[config.mk]
export PLATFORM = asap7
export DESIGN_NAME = single_adder
export DESIGN_NICKNAME = d
export VERILOG_FILES = /design/src/rtl/single_adder.sv
export SDC_FILE = /design/constraint.sdc
export NUM_CORES = 1
export LEC_CHECK = 0
export BUFFER_PORTS_ARGS = -buffer_cell BUFx2_ASAP7_75t_R
export CAP_MARGIN = 20
export CORE_ASPECT_RATIO = 2
export CORE_UTILIZATION = 53
export CORNER = WC
export CTS_BUF_LIST = BUFx8_ASAP7_75t_R
export CTS_CLUSTER_SIZE = 10
export DETAILED_ROUTE_END_ITERATION = 12
export PLACE_DENSITY_LB_ADDON = 0.1
export RECOVER_POWER = 50
export SLEW_MARGIN = 20
export SYNTH_ARGS = -nofsm -noshare
export SYNTH_HDL_FRONTEND = slang
export SYNTH_SLANG_ARGS = --single-unit
[constraint.sdc]
# times in ps, capacitances in fF
create_clock -name clk -period 972 [get_ports clk]
set_clock_uncertainty 5 [all_clocks]
set_input_delay 48.6 -clock clk [delete_from_list [all_inputs] [get_ports clk]]
set_output_delay 48.6 -clock clk [all_outputs]
set_load 1 [all_outputs]
[src/rtl/single_adder.sv]
// Registered N-bit adder built from 4-bit carry-lookahead groups, with
// unsigned carry, signed overflow and zero flags captured alongside the sum.
module single_adder #(
    parameter int N = 32
) (
    input  logic         clk,
    input  logic         rst,
    input  logic [N-1:0] A,
    input  logic [N-1:0] B,
    output logic [N-1:0] Y,
    output logic         carry_out,
    output logic         overflow,
    output logic         zero
);

    localparam int G = N / 4;

    logic [N-1:0] gen;
    logic [N-1:0] prop;
    logic [N-1:0] carry;
    logic [G-1:0] grp_gen;
    logic [G-1:0] grp_prop;
    logic [G:0]   grp_carry;
    logic [N-1:0] sum;
    logic         sum_carry;
    logic         sum_overflow;

    always_comb begin
        gen       = A & B;
        prop      = A ^ B;
        grp_gen   = '0;
        grp_prop  = '0;
        grp_carry = '0;
        carry     = '0;

        for (int k = 0; k < G; k++) begin
            grp_gen[k]  = gen[4*k+3]
                        | (prop[4*k+3] & gen[4*k+2])
                        | (prop[4*k+3] & prop[4*k+2] & gen[4*k+1])
                        | (prop[4*k+3] & prop[4*k+2] & prop[4*k+1] & gen[4*k]);
            grp_prop[k] = prop[4*k+3] & prop[4*k+2] & prop[4*k+1] & prop[4*k];
        end

        // Group-level lookahead chain; carry-in to bit 0 is always zero.
        for (int k = 0; k < G; k++) begin
            grp_carry[k+1] = grp_gen[k] | (grp_prop[k] & grp_carry[k]);
        end

        for (int k = 0; k < G; k++) begin
            carry[4*k]   = grp_carry[k];
            carry[4*k+1] = gen[4*k]
                         | (prop[4*k] & grp_carry[k]);
            carry[4*k+2] = gen[4*k+1]
                         | (prop[4*k+1] & gen[4*k])
                         | (prop[4*k+1] & prop[4*k] & grp_carry[k]);
            carry[4*k+3] = gen[4*k+2]
                         | (prop[4*k+2] & gen[4*k+1])
                         | (prop[4*k+2] & prop[4*k+1] & gen[4*k])
                         | (prop[4*k+2] & prop[4*k+1] & prop[4*k] & grp_carry[k]);
        end

        sum          = prop ^ carry;
        sum_carry    = grp_carry[G];
        // Carry into the sign bit differing from carry out of it marks signed overflow.
        sum_overflow = carry[N-1] ^ grp_carry[G];
    end

    always_ff @(posedge clk or posedge rst) begin
        if (rst) begin
            Y         <= '0;
            carry_out <= 1'b0;
            overflow  <= 1'b0;
            zero      <= 1'b1;
        end else begin
            Y         <= sum;
            carry_out <= sum_carry;
            overflow  <= sum_overflow;
            zero      <= (sum == '0);
        end
    end

endmodule

==> results of run 1 <==
## final timing paths
path / start / end / slack [ps] / depth (start not counted)
min in group clk: A[0] / Y[0] / 17 / 2
worst min-delay path: rst / Y[1] / 15 / 3
max in group asynchronous: rst / zero / 716 / 5
worst max-delay path: B[15] / zero / 100 / 16
## cell usage after synthesis
cell	number
TIEHIx1	1
NOR3x2	1
XNOR2x1	4
OA31x2	1
AOI21x1	3
AND2x2	6
OAI21x1	1
AO21x1	5
AOI211x1	1
OA22x2	1
NAND2x1	6
AO221x2	1
BUFx6f	2
OAI22x1	3
OR2x2	9
OA21x2	6
AO21x2	1
NAND3x1	2
AO22x1	3
INVx1	68
BUFx2	1
OR5x1	3
FAx1	18
XOR2x2	20
AND4x2	1
OR3x1	3
AOI221x1	1
NOR3x1	1
DFFASRHQNx1	35
AND3x1	3
XNOR2x2	18
AO221x1	2
OR4x1	9
BUFx5	1
OR4x2	1
MAJx2	13
OR2x4	1
OA211x2	6
NOR2x1	5
## layout make-up
type                       instances  area (um2)
multi-input combinational        159       21.71
fill                             417       20.51
sequential                        35       13.27
timing repair buffer             104       7.582
inverter                          68       2.974
tap                               88       2.566
tie                               35       1.531
clock buffer                       5      0.8748
clock inverter                     3      0.1895
## flip-flops by register name (all words and copies together), names as in the netlist
name and count:
Y 32, carry_out 1, overflow 1, zero 1
## worst max-delay path, delay by kind of cell
kind                     cells  cell delay [ps]
buffers and inverters        1               32
adder cells (fa/ha/maj)      1               88
AO/OA/AOI/OAI                4              151
XOR/XNOR                     1               40
AND/OR/NAND/NOR              9              540
## routing by layer
metal | global-route usage [%] | share of wire, % | vias to the layer above
M2 | 14.25 | 26 | 1469
M6 | 0 | 0 | 0
M5 | 5.641 | 9.1 | 2
M7 | 0 | 0 | -
M4 | 2.592 | 7.2 | 65
M1 | - | - | 1043
M3 | 22.29 | 58 | 182
## stage by stage
| stage | utilization, % | hold slack, ps | setup WS [ps] | power [mW] | cell area [um2] |
|---|---|---|---|---|---|
| global placement | 69.41 | 90.83 | 26.16 | 0.08766 | 49.43 |
| finish | 71.19 | 14.95 | 100.1 | 0.1134 | 50.69 |
| detailed placement | 69.41 | 91.31 | 24.27 | 0.08815 | 49.43 |
| global route | 71.19 | 15.63 | 76.62 | 0.1176 | 50.69 |
| floorplan | - | 61.32 | 74.50 | 0.07159 | 39.96 |
| CTS | 70.91 | 15.92 | 97.09 | 0.1140 | 50.49 |
## cell families (layout without fill, tap and decap cells)
group	Yosys count	after routing
buffers and inverters	72	180
and+or+nand+nor	51	51
xor gates and xnor gates	42	42
AOI/OAI and AO/OA	35	35
DFF	35	35
adders and majority gates	31	31
other	1	35
## power by group through the flow
| stage | Clock (mW) | Sequential (mW) | Combinational [mW] |
|---|---|---|---|
| final | 0.0262 | 0.0402 | 0.0470 |
| after global routing | 0.0273 | 0.0406 | 0.0497 |
| after CTS | 0.0264 | 0.0403 | 0.0474 |
| after detailed placement | 0 | 0.0409 | 0.0472 |
| after global placement | 0 | 0.0408 | 0.0468 |
| after floorplan | 0 | 0.0406 | 0.0310 |
## timing repair
action                                 4_1_cts  5_1_grt
endpoints found under the hold margin        0        5
hold buffers                                 0        1
resized for setup                            0        0
==> results.md, run 1 <==
- Lkg Pwr: 426.4 nW
- Final min period: 871.9 ps
- Share of layout cells above drive strength 1: 48.17%
- Initial core utilization: 54.03%
- Commonest non-fill, non-tap cell in the layout: BUFx2
- Period utilization: 89.70%
- CTS Sinks: 35
- Crit-path slowest cell: FAx1
- Top cells by area, synth: DFFASRHQNx1 (34%), FAx1 (9.5%), XOR2x2 (8.3%), INVx1 (7.7%), XNOR2x2 (7.5%)
- Vias in the first global route: 2930
- ANT cells: 0
- Post-Synthesis Cells: 267
- Hold Fails Final Rpt: 0
- Final setup fails: 0
- Synthesized area: 38.48 um2
- CTS tree: built
- Largest net degree at the start of global routing: 36
- Slew Limit Fails: 0
- Power share of the sequential group: 35.5%
- Final net count: 492
- Worst vdd ir: 880.8 uV
- Overall die height: 14.05 um
- Post-route ant nets: 0
- Post-synth top area share: 34.48%
- Xor/xnor share of the synthesized area: 17.66%
- Worst-margin pin slew: 120.7 ps
- Adder-Cell Fraction of Synth Area: 13.98%
- Ports: 101
- DP HPWL: 710 um
- CP max FO: 4
- Number of I/O port buffers: 100
- Switch Pwr: 0.03629 mW
- Most used cell, CP: OR4x1
- Drc violations: 0
- Max transition margin: 62.27%
- Die extent in x: 8.024 um
- Routed wire length: 777 um
- Placed cell count: 486
- Min-delay worst type: input pin to asynchronous set/reset pin
- First drt pass iteration count: 2
- Pwr dens: 2237 nW/um2
- Pint: 0.07671 mW
- Crit. End Element: register
- Final cell count without fillers: 497
- CTS Buf Count: 5
- Gr ovfl total: 0
- RSZ-0062 raised after global routing: no
- FF+latch count, synth: 35
- WL/cell: 1.563 um
- Seq/Total Area, Yosys: 34.48%
- Clock share of power: 23.1%
- Most frequent cells in the layout: BUFx2 (104), INVx1 (69), DFFASRHQNx1 (35), TIEHIx1 (35), XOR2x2 (20)
- Simple-gate area share of the yosys netlist: 13.49%
- Setup repair bufs after CTS: 0
- CP Data Arrival Time: 902 ps
- Die area: 112.7 um2
- Rows: 44
- Critical Path Max Stage Delay: 88 ps
- Initial DRC Count: 18
- Max Freq: 1147 MHz
- Logic pwr share: 41.4%
- H-tree levels: 2
- Area Overhead vs Synth: 31.75%
- Status: finished clean
- Detailed-routing wirelength on M2: 201 um
- Clock Root Buffer: BUFx8
- Vias per inst: 5.555
- Compound-Gate Fraction of Synth Area: 11.29%
- Synth Area per Inst: 0.1441 um2
- Maxcap violations: 0
- Switching portion of total power: 32.00%
- WP data required: 1002 ps
- Setup total negative slack: 0 ps
- Gpl congestion: 0.5429
- Clk pin slew, worst setup/hold paths: 23 ps
- Cell Chain, Critical Path: BUFx2 > XNOR2x1 > OR4x1 > OR4x1 > AOI21x1 > OA21x2 > AO21x2 > AOI221x1 > OR2x2 > FAx1 > OR4x1 > OR4x1 > OR4x1 > OR5x1 > OR4x1 > NOR3x2
- Crit Path Class: input pin to register
- Core ar.: 71.21 um2
- Yosys warning total: 1
- Routed wl M3: 447 um
- Clock Path Buffers: 2
- Yosys top cell by area: DFFASRHQNx1
- Critical path launch point type: input pin
- Distinct cells, synth: 39
- M4 routed WL: 56 um
- All-Layer GR Usage: 9.243%
- First-pass GRT wire length: 1295 um
- Vias: 2761
- Largest family of logic cells by synthesized area: XOR/XNOR gates
Power figures use the tool's default switching activity.
==> inputs of run 2 (changes only) <==
--- a/config.mk
+++ b/config.mk
@@ -5,14 +5,14 @@
 export SDC_FILE = /design/constraint.sdc
 export NUM_CORES = 1
 export LEC_CHECK = 0
-export BUFFER_PORTS_ARGS = -buffer_cell BUFx2_ASAP7_75t_R
 export CAP_MARGIN = 20
 export CORE_ASPECT_RATIO = 2
-export CORE_UTILIZATION = 53
+export CORE_UTILIZATION = 60
 export CORNER = WC
-export CTS_BUF_LIST = BUFx8_ASAP7_75t_R
+export CTS_BUF_LIST = BUFx4_ASAP7_75t_R BUFx8_ASAP7_75t_R
 export CTS_CLUSTER_SIZE = 10
 export DETAILED_ROUTE_END_ITERATION = 12
+export DONT_BUFFER_PORTS = 1
 export PLACE_DENSITY_LB_ADDON = 0.1
 export RECOVER_POWER = 50
 export SLEW_MARGIN = 20
==> results.md, run 2 (synthesis results as in run 1) <==
- Setup repair bufs after CTS: 0
- RSZ-0062 raised after global routing: no
- H-tree levels: 2
- Status: complete, but fails checks
- Most frequent cells in the layout: INVx1 (68), BUFx2 (52), DFFASRHQNx1 (35), TIEHIx1 (35), XOR2x2 (20)
- First drt pass iteration count: 4
- Worst vdd ir: 1999 uV
- Area Overhead vs Synth: 20.69%
- Hold path depth: 3
- Number of flip-flops in the largest register: 32
- Clock Path Buffers: 2
- Failing checks: max-slew violations
- Routed wire length: 823 um
- Overall die height: 13.32 um
- Crit. End Element: register
- Hold_ws: 3.502 ps
- Gr ovfl total: 0
- Share of layout cells above drive strength 1: 40.90%
- GR peak layer: M3
- Max transition margin: -41.31%
- Period utilization: 88.89%
- Worst-margin pin slew: 452.2 ps
- Switch Pwr: 0.03231 mW
- CTS Buf Count: 5
- Largest net degree at the start of global routing: 36
- Hold_buf cts: 51
- All-Layer GR Usage: 10.14%
- Initial DRC Count: 53
- CP max FO: 4
- Drc violations: 0
- ANT cells: 0
- Clock Root Buffer: BUFx4
- Initial core utilization: 61.89%
- Core ar.: 62.17 um2
- Pwr dens: 2203 nW/um2
- Post-route ant nets: 0
- Vias: 2648
- Logic pwr share: 39.9%
- Final net count: 440
- Slew Limit Fails: 36
- Clk pin slew, worst setup/hold paths: 34 ps
- Crit Path Class: input pin to register
- Clock share of power: 20.7%
- Pint: 0.06963 mW
- First-pass GRT wire length: 1285 um
- Final setup fails: 0
- Grt M3 use: 24.91%
- Max Freq: 1157 MHz
- Biggest register: Y
- Vias per inst: 6.032
- Maxcap violations: 0
- Final min period: 864.0 ps
- Critical path launch point type: input pin
- Placed cell count: 379
- CTS tree: built
- WL/cell: 1.875 um
- Die extent in x: 7.662 um
- Lkg Pwr: 369.4 nW
- Power share of the sequential group: 39.3%
- Ports: 101
- CP Data Arrival Time: 907 ps
- Die area: 102.1 um2
- Hold Fails Final Rpt: 0
- Vias in the first global route: 2800
- M2 GRT Util: 13.27%
- M4 usage: 4.636%
- Gpl congestion: 0.5978
- Rows: 41
- CTS Sinks: 35
- Final cell count without fillers: 439
- Switching portion of total power: 31.58%
- Min-delay worst type: input pin to register
- DP HPWL: 670.5 um
- Commonest non-fill, non-tap cell in the layout: INVx1
- Post-CTS Resized: 0
- Setup total negative slack: 0 ps
- Number of I/O port buffers: 0
- WP data required: 1015 ps
## run 2: cell count changes in the layout (fill, tap and decap cells not counted)
cell   delta
INVx1     -1
INVx3     -2
BUFx8     -5
INVx2     +1
BUFx2    -52
BUFx4     +7
## run 2: final cells by class
type	instances	area (um2)
Inverter	68	2.974
Clock inverter	1	0.05832
Sequential cell	35	13.27
Fill cell	331	15.73
Clock buffer	7	0.7144
Tie cell	35	1.531
Multi-Input combinational cell	159	21.71
Timing Repair Buffer	52	3.791
Tap cell	82	2.391
## run 2: per-layer routing
| metal | wire, um | part of all wire (%) |
|---|---|---|
| M5 | 69 | 8.4 |
| M2 | 172 | 21 |
| M7 | 0 | 0 |
| M6 | 0 | 0 |
| M3 | 483 | 59 |
| M4 | 96 | 12 |
## run 2: path summary, 6_finish.rpt
kind,from,end
max,A[15],zero
min,B[6],Y[6]
max in group asynchronous,rst,zero
min in group asynchronous,rst,overflow
## run 2: metrics by stage
stage / area (um2) / utilization [%] / total power, mW / worst slack (ps)
4_1_cts: 46.38 / 74.60 / 0.1022 / 111.7
3_5_place_dp: 41.89 / 67.38 / 0.07470 / 45.08
6_report: 46.44 / 74.70 / 0.1023 / 108.0
5_1_grt: 46.44 / 74.70 / 0.1056 / 81.73
2_1_floorplan: 39.96 / - / 0.07159 / 74.50
3_3_place_gp: 41.89 / 67.38 / 0.07450 / 45.69
## run 2: power by group through the flow
stage	clock, mW	combinational (mW)	sequential (mW)
after floorplan	0	0.0310	0.0406
after global placement	0	0.0336	0.0409
after detailed placement	0	0.0337	0.0410
after CTS	0.0212	0.0408	0.0403
after global routing	0.0221	0.0430	0.0405
final	0.0212	0.0408	0.0403
## run 2: worst max-delay path, cell delays in order
cell and delay, ps:
BUFx2 26, XNOR2x1 35, OR4x1 70, OR4x1 67, AOI21x1 27, OA21x2 45, AO21x2 44, AOI221x1 38
OR2x2 49, FAx1 96, OR4x1 70, OR4x1 60, OR4x1 58, OR5x1 74, OR4x1 73, NOR3x2 23
==> inputs of run 3 (changes only) <==
--- a/config.mk
+++ b/config.mk
@@ -7,12 +7,14 @@
 export LEC_CHECK = 0
 export CAP_MARGIN = 20
 export CORE_ASPECT_RATIO = 2
+export CORE_MARGIN = 1
 export CORE_UTILIZATION = 60
 export CORNER = WC
 export CTS_BUF_LIST = BUFx4_ASAP7_75t_R BUFx8_ASAP7_75t_R
 export CTS_CLUSTER_SIZE = 10
 export DETAILED_ROUTE_END_ITERATION = 12
 export DONT_BUFFER_PORTS = 1
+export HOLD_SLACK_MARGIN = 3.0
 export PLACE_DENSITY_LB_ADDON = 0.1
 export RECOVER_POWER = 50
 export SLEW_MARGIN = 20
==> constraint.sdc (replaced) <==
# times in ps, capacitances in fF
create_clock -name clk -period 972 [get_ports clk]
set_clock_uncertainty 5 [all_clocks]
set_input_delay 194.4 -clock clk [delete_from_list [all_inputs] [get_ports clk]]
set_output_delay 194.4 -clock clk [all_outputs]
set_load 1 [all_outputs]
==> results.md, run 3 (synthesis results as in run 1) <==
- Max Freq: 1070 MHz
- Clock Root Buffer: BUFx4
- Crit-path slowest cell: FAx1
- Post-CTS Resized: 0
- Multi-input combinational cell area: 21.71 um2
- Setup WS post-layout: 37.25 ps
- Setup repair bufs after CTS: 0
- Commonest non-fill, non-tap cell in the layout: INVx1
- Share of layout cells above drive strength 1: 35.08%
- CTS Buf Count: 5
- Gpl congestion: 0.5705
- ANT cells: 0
- Number of flip-flops in the largest register: 32
- FF/Latch Area: 13.27 um2
- Die extent in x: 7.662 um
- Rows: 41
- Largest net degree at the start of global routing: 36
- Number of I/O port buffers: 0
- Drc violations: 0
- Pwr dens: 2206 nW/um2
- Hold_buf cts: 0
- Final net count: 408
- Most used cell, CP: OR4x1
- H-tree levels: 2
- Initial core utilization: 61.89%
- Status: complete, but fails checks
- Maxcap violations: 0
- Overall die height: 13.32 um
- Delay-heaviest family, CP: simple AND/OR/NAND/NOR gates
- WL/cell: 1.909 um
- Filler instances: 350
- Hold Fails Final Rpt: 0
- Post-route ant nets: 0
- Min-delay worst type: input pin to register
- First-pass GRT wire length: 1211 um
- Crit. End Element: register
- Vias in the first global route: 2567
- DP HPWL: 690.8 um
- CP Data Arrival Time: 980 ps
- WP data required: 1018 ps
- Core ar.: 62.17 um2
- Initial DRC Count: 34
- First drt pass iteration count: 4
- Gr ovfl total: 0
- Routed wire length: 777 um
- Clk pin slew, worst setup/hold paths: 36 ps
- Area Overhead vs Synth: 15.42%
- Final setup fails: 0
- Ports: 101
- Worst vdd ir: 1716 uV
- Vias: 2459
- CTS tree: built
- Most frequent cells in the layout: INVx1 (68), DFFASRHQNx1 (35), TIEHIx1 (35)
- Max transition margin: -41.62%
- Setup total negative slack: 0 ps
- Slew Limit Fails: 36
- Clock Path Buffers: 2
- CP max FO: 3
- RSZ-0062 raised after global routing: no
- Worst-margin pin slew: 453.2 ps
- CP Buf/Inv Count: 1
- All-Layer GR Usage: 9.582%
- Final min period: 934.7 ps
- Critical Path Max Stage Delay: 89 ps
- Cell Chain, Critical Path: AND2x2 > FAx1 > MAJx2 > AO221x1 > BUFx3 > AOI21x1 > OA21x2 > AO21x2 > AOI221x1 > OR2x2 > FAx1 > OR4x1 > OR4x1 > OR4x1 > OR5x1 > OR4x1 > NOR3x2
- Pre-CTS WS: -38.86 ps
- Biggest register: Y
- Die area: 102.1 um2
- Critical path launch point type: input pin
- Period utilization: 96.17%
- Crit Path Class: input pin to register
- CTS Sinks: 35
- Vias per inst: 6.042
- Failing checks: max-slew violations
- Lkg Pwr: 346.3 nW
==> run 3: changes by cell type in the layout (fill, tap and decap cells not counted), sizes merged <==
cell | before | now
BUF | 59 | 25
CKINVDC | 0 | 1
INV | 69 | 70
==> run 3: metrics by stage <==
step	std cells	utilization, %	power (mW)	instance area [um2]	hold WS, ps
floorplan	301	-	0.07169	40.04	207.1
global placement	399	69.96	0.07748	43.49	210.0
detailed placement	399	69.96	0.07785	43.49	210.1
CTS	407	71.55	0.09882	44.48	117.3
global route	407	71.44	0.1019	44.41	114.1
finish	407	71.44	0.09798	44.41	118.3
==> run 3: path summary, 6_finish.rpt <==
check                      from  endpoint  slack (ps)  depth (start not counted)
worst max-delay path       A[0]      zero          37                         17
worst min-delay path       A[9]      Y[9]         118                          2
max in group asynchronous   rst      zero         592                          1
min in group asynchronous   rst     Y[28]         202                          1
==> run 3: routing by layer <==
metal / vias up / routed length [um] / track usage (%)
M3: 200 / 435 / 22.54
M6: 0 / 0 / 0
M5: 0 / 81 / 6.112
M1: 875 / - / -
M7: - / 0 / 0
M2: 1318 / 158 / 12.18
M4: 66 / 102 / 5.449
==> run 3: final cells by class <==
class / count / share of cell area (%)
Tie cell: 35 / 3.447
Inverter: 68 / 6.697
Tap cell: 82 / 5.384
Clock buffer: 5 / 1.149
Clock inverter: 3 / 1.083
Sequential cell: 35 / 29.88
Multi-Input combinational cell: 159 / 48.88
Timing Repair Buffer: 20 / 3.480
==> run 3: power breakdown <==
group	total [mW]	switching, mW	internal [mW]
registers	0.0401	0.00193	0.0381
logic	0.0365	0.0181	0.0181
clock network	0.0214	0.0127	0.00866
total	0.0980	0.0327	0.0649
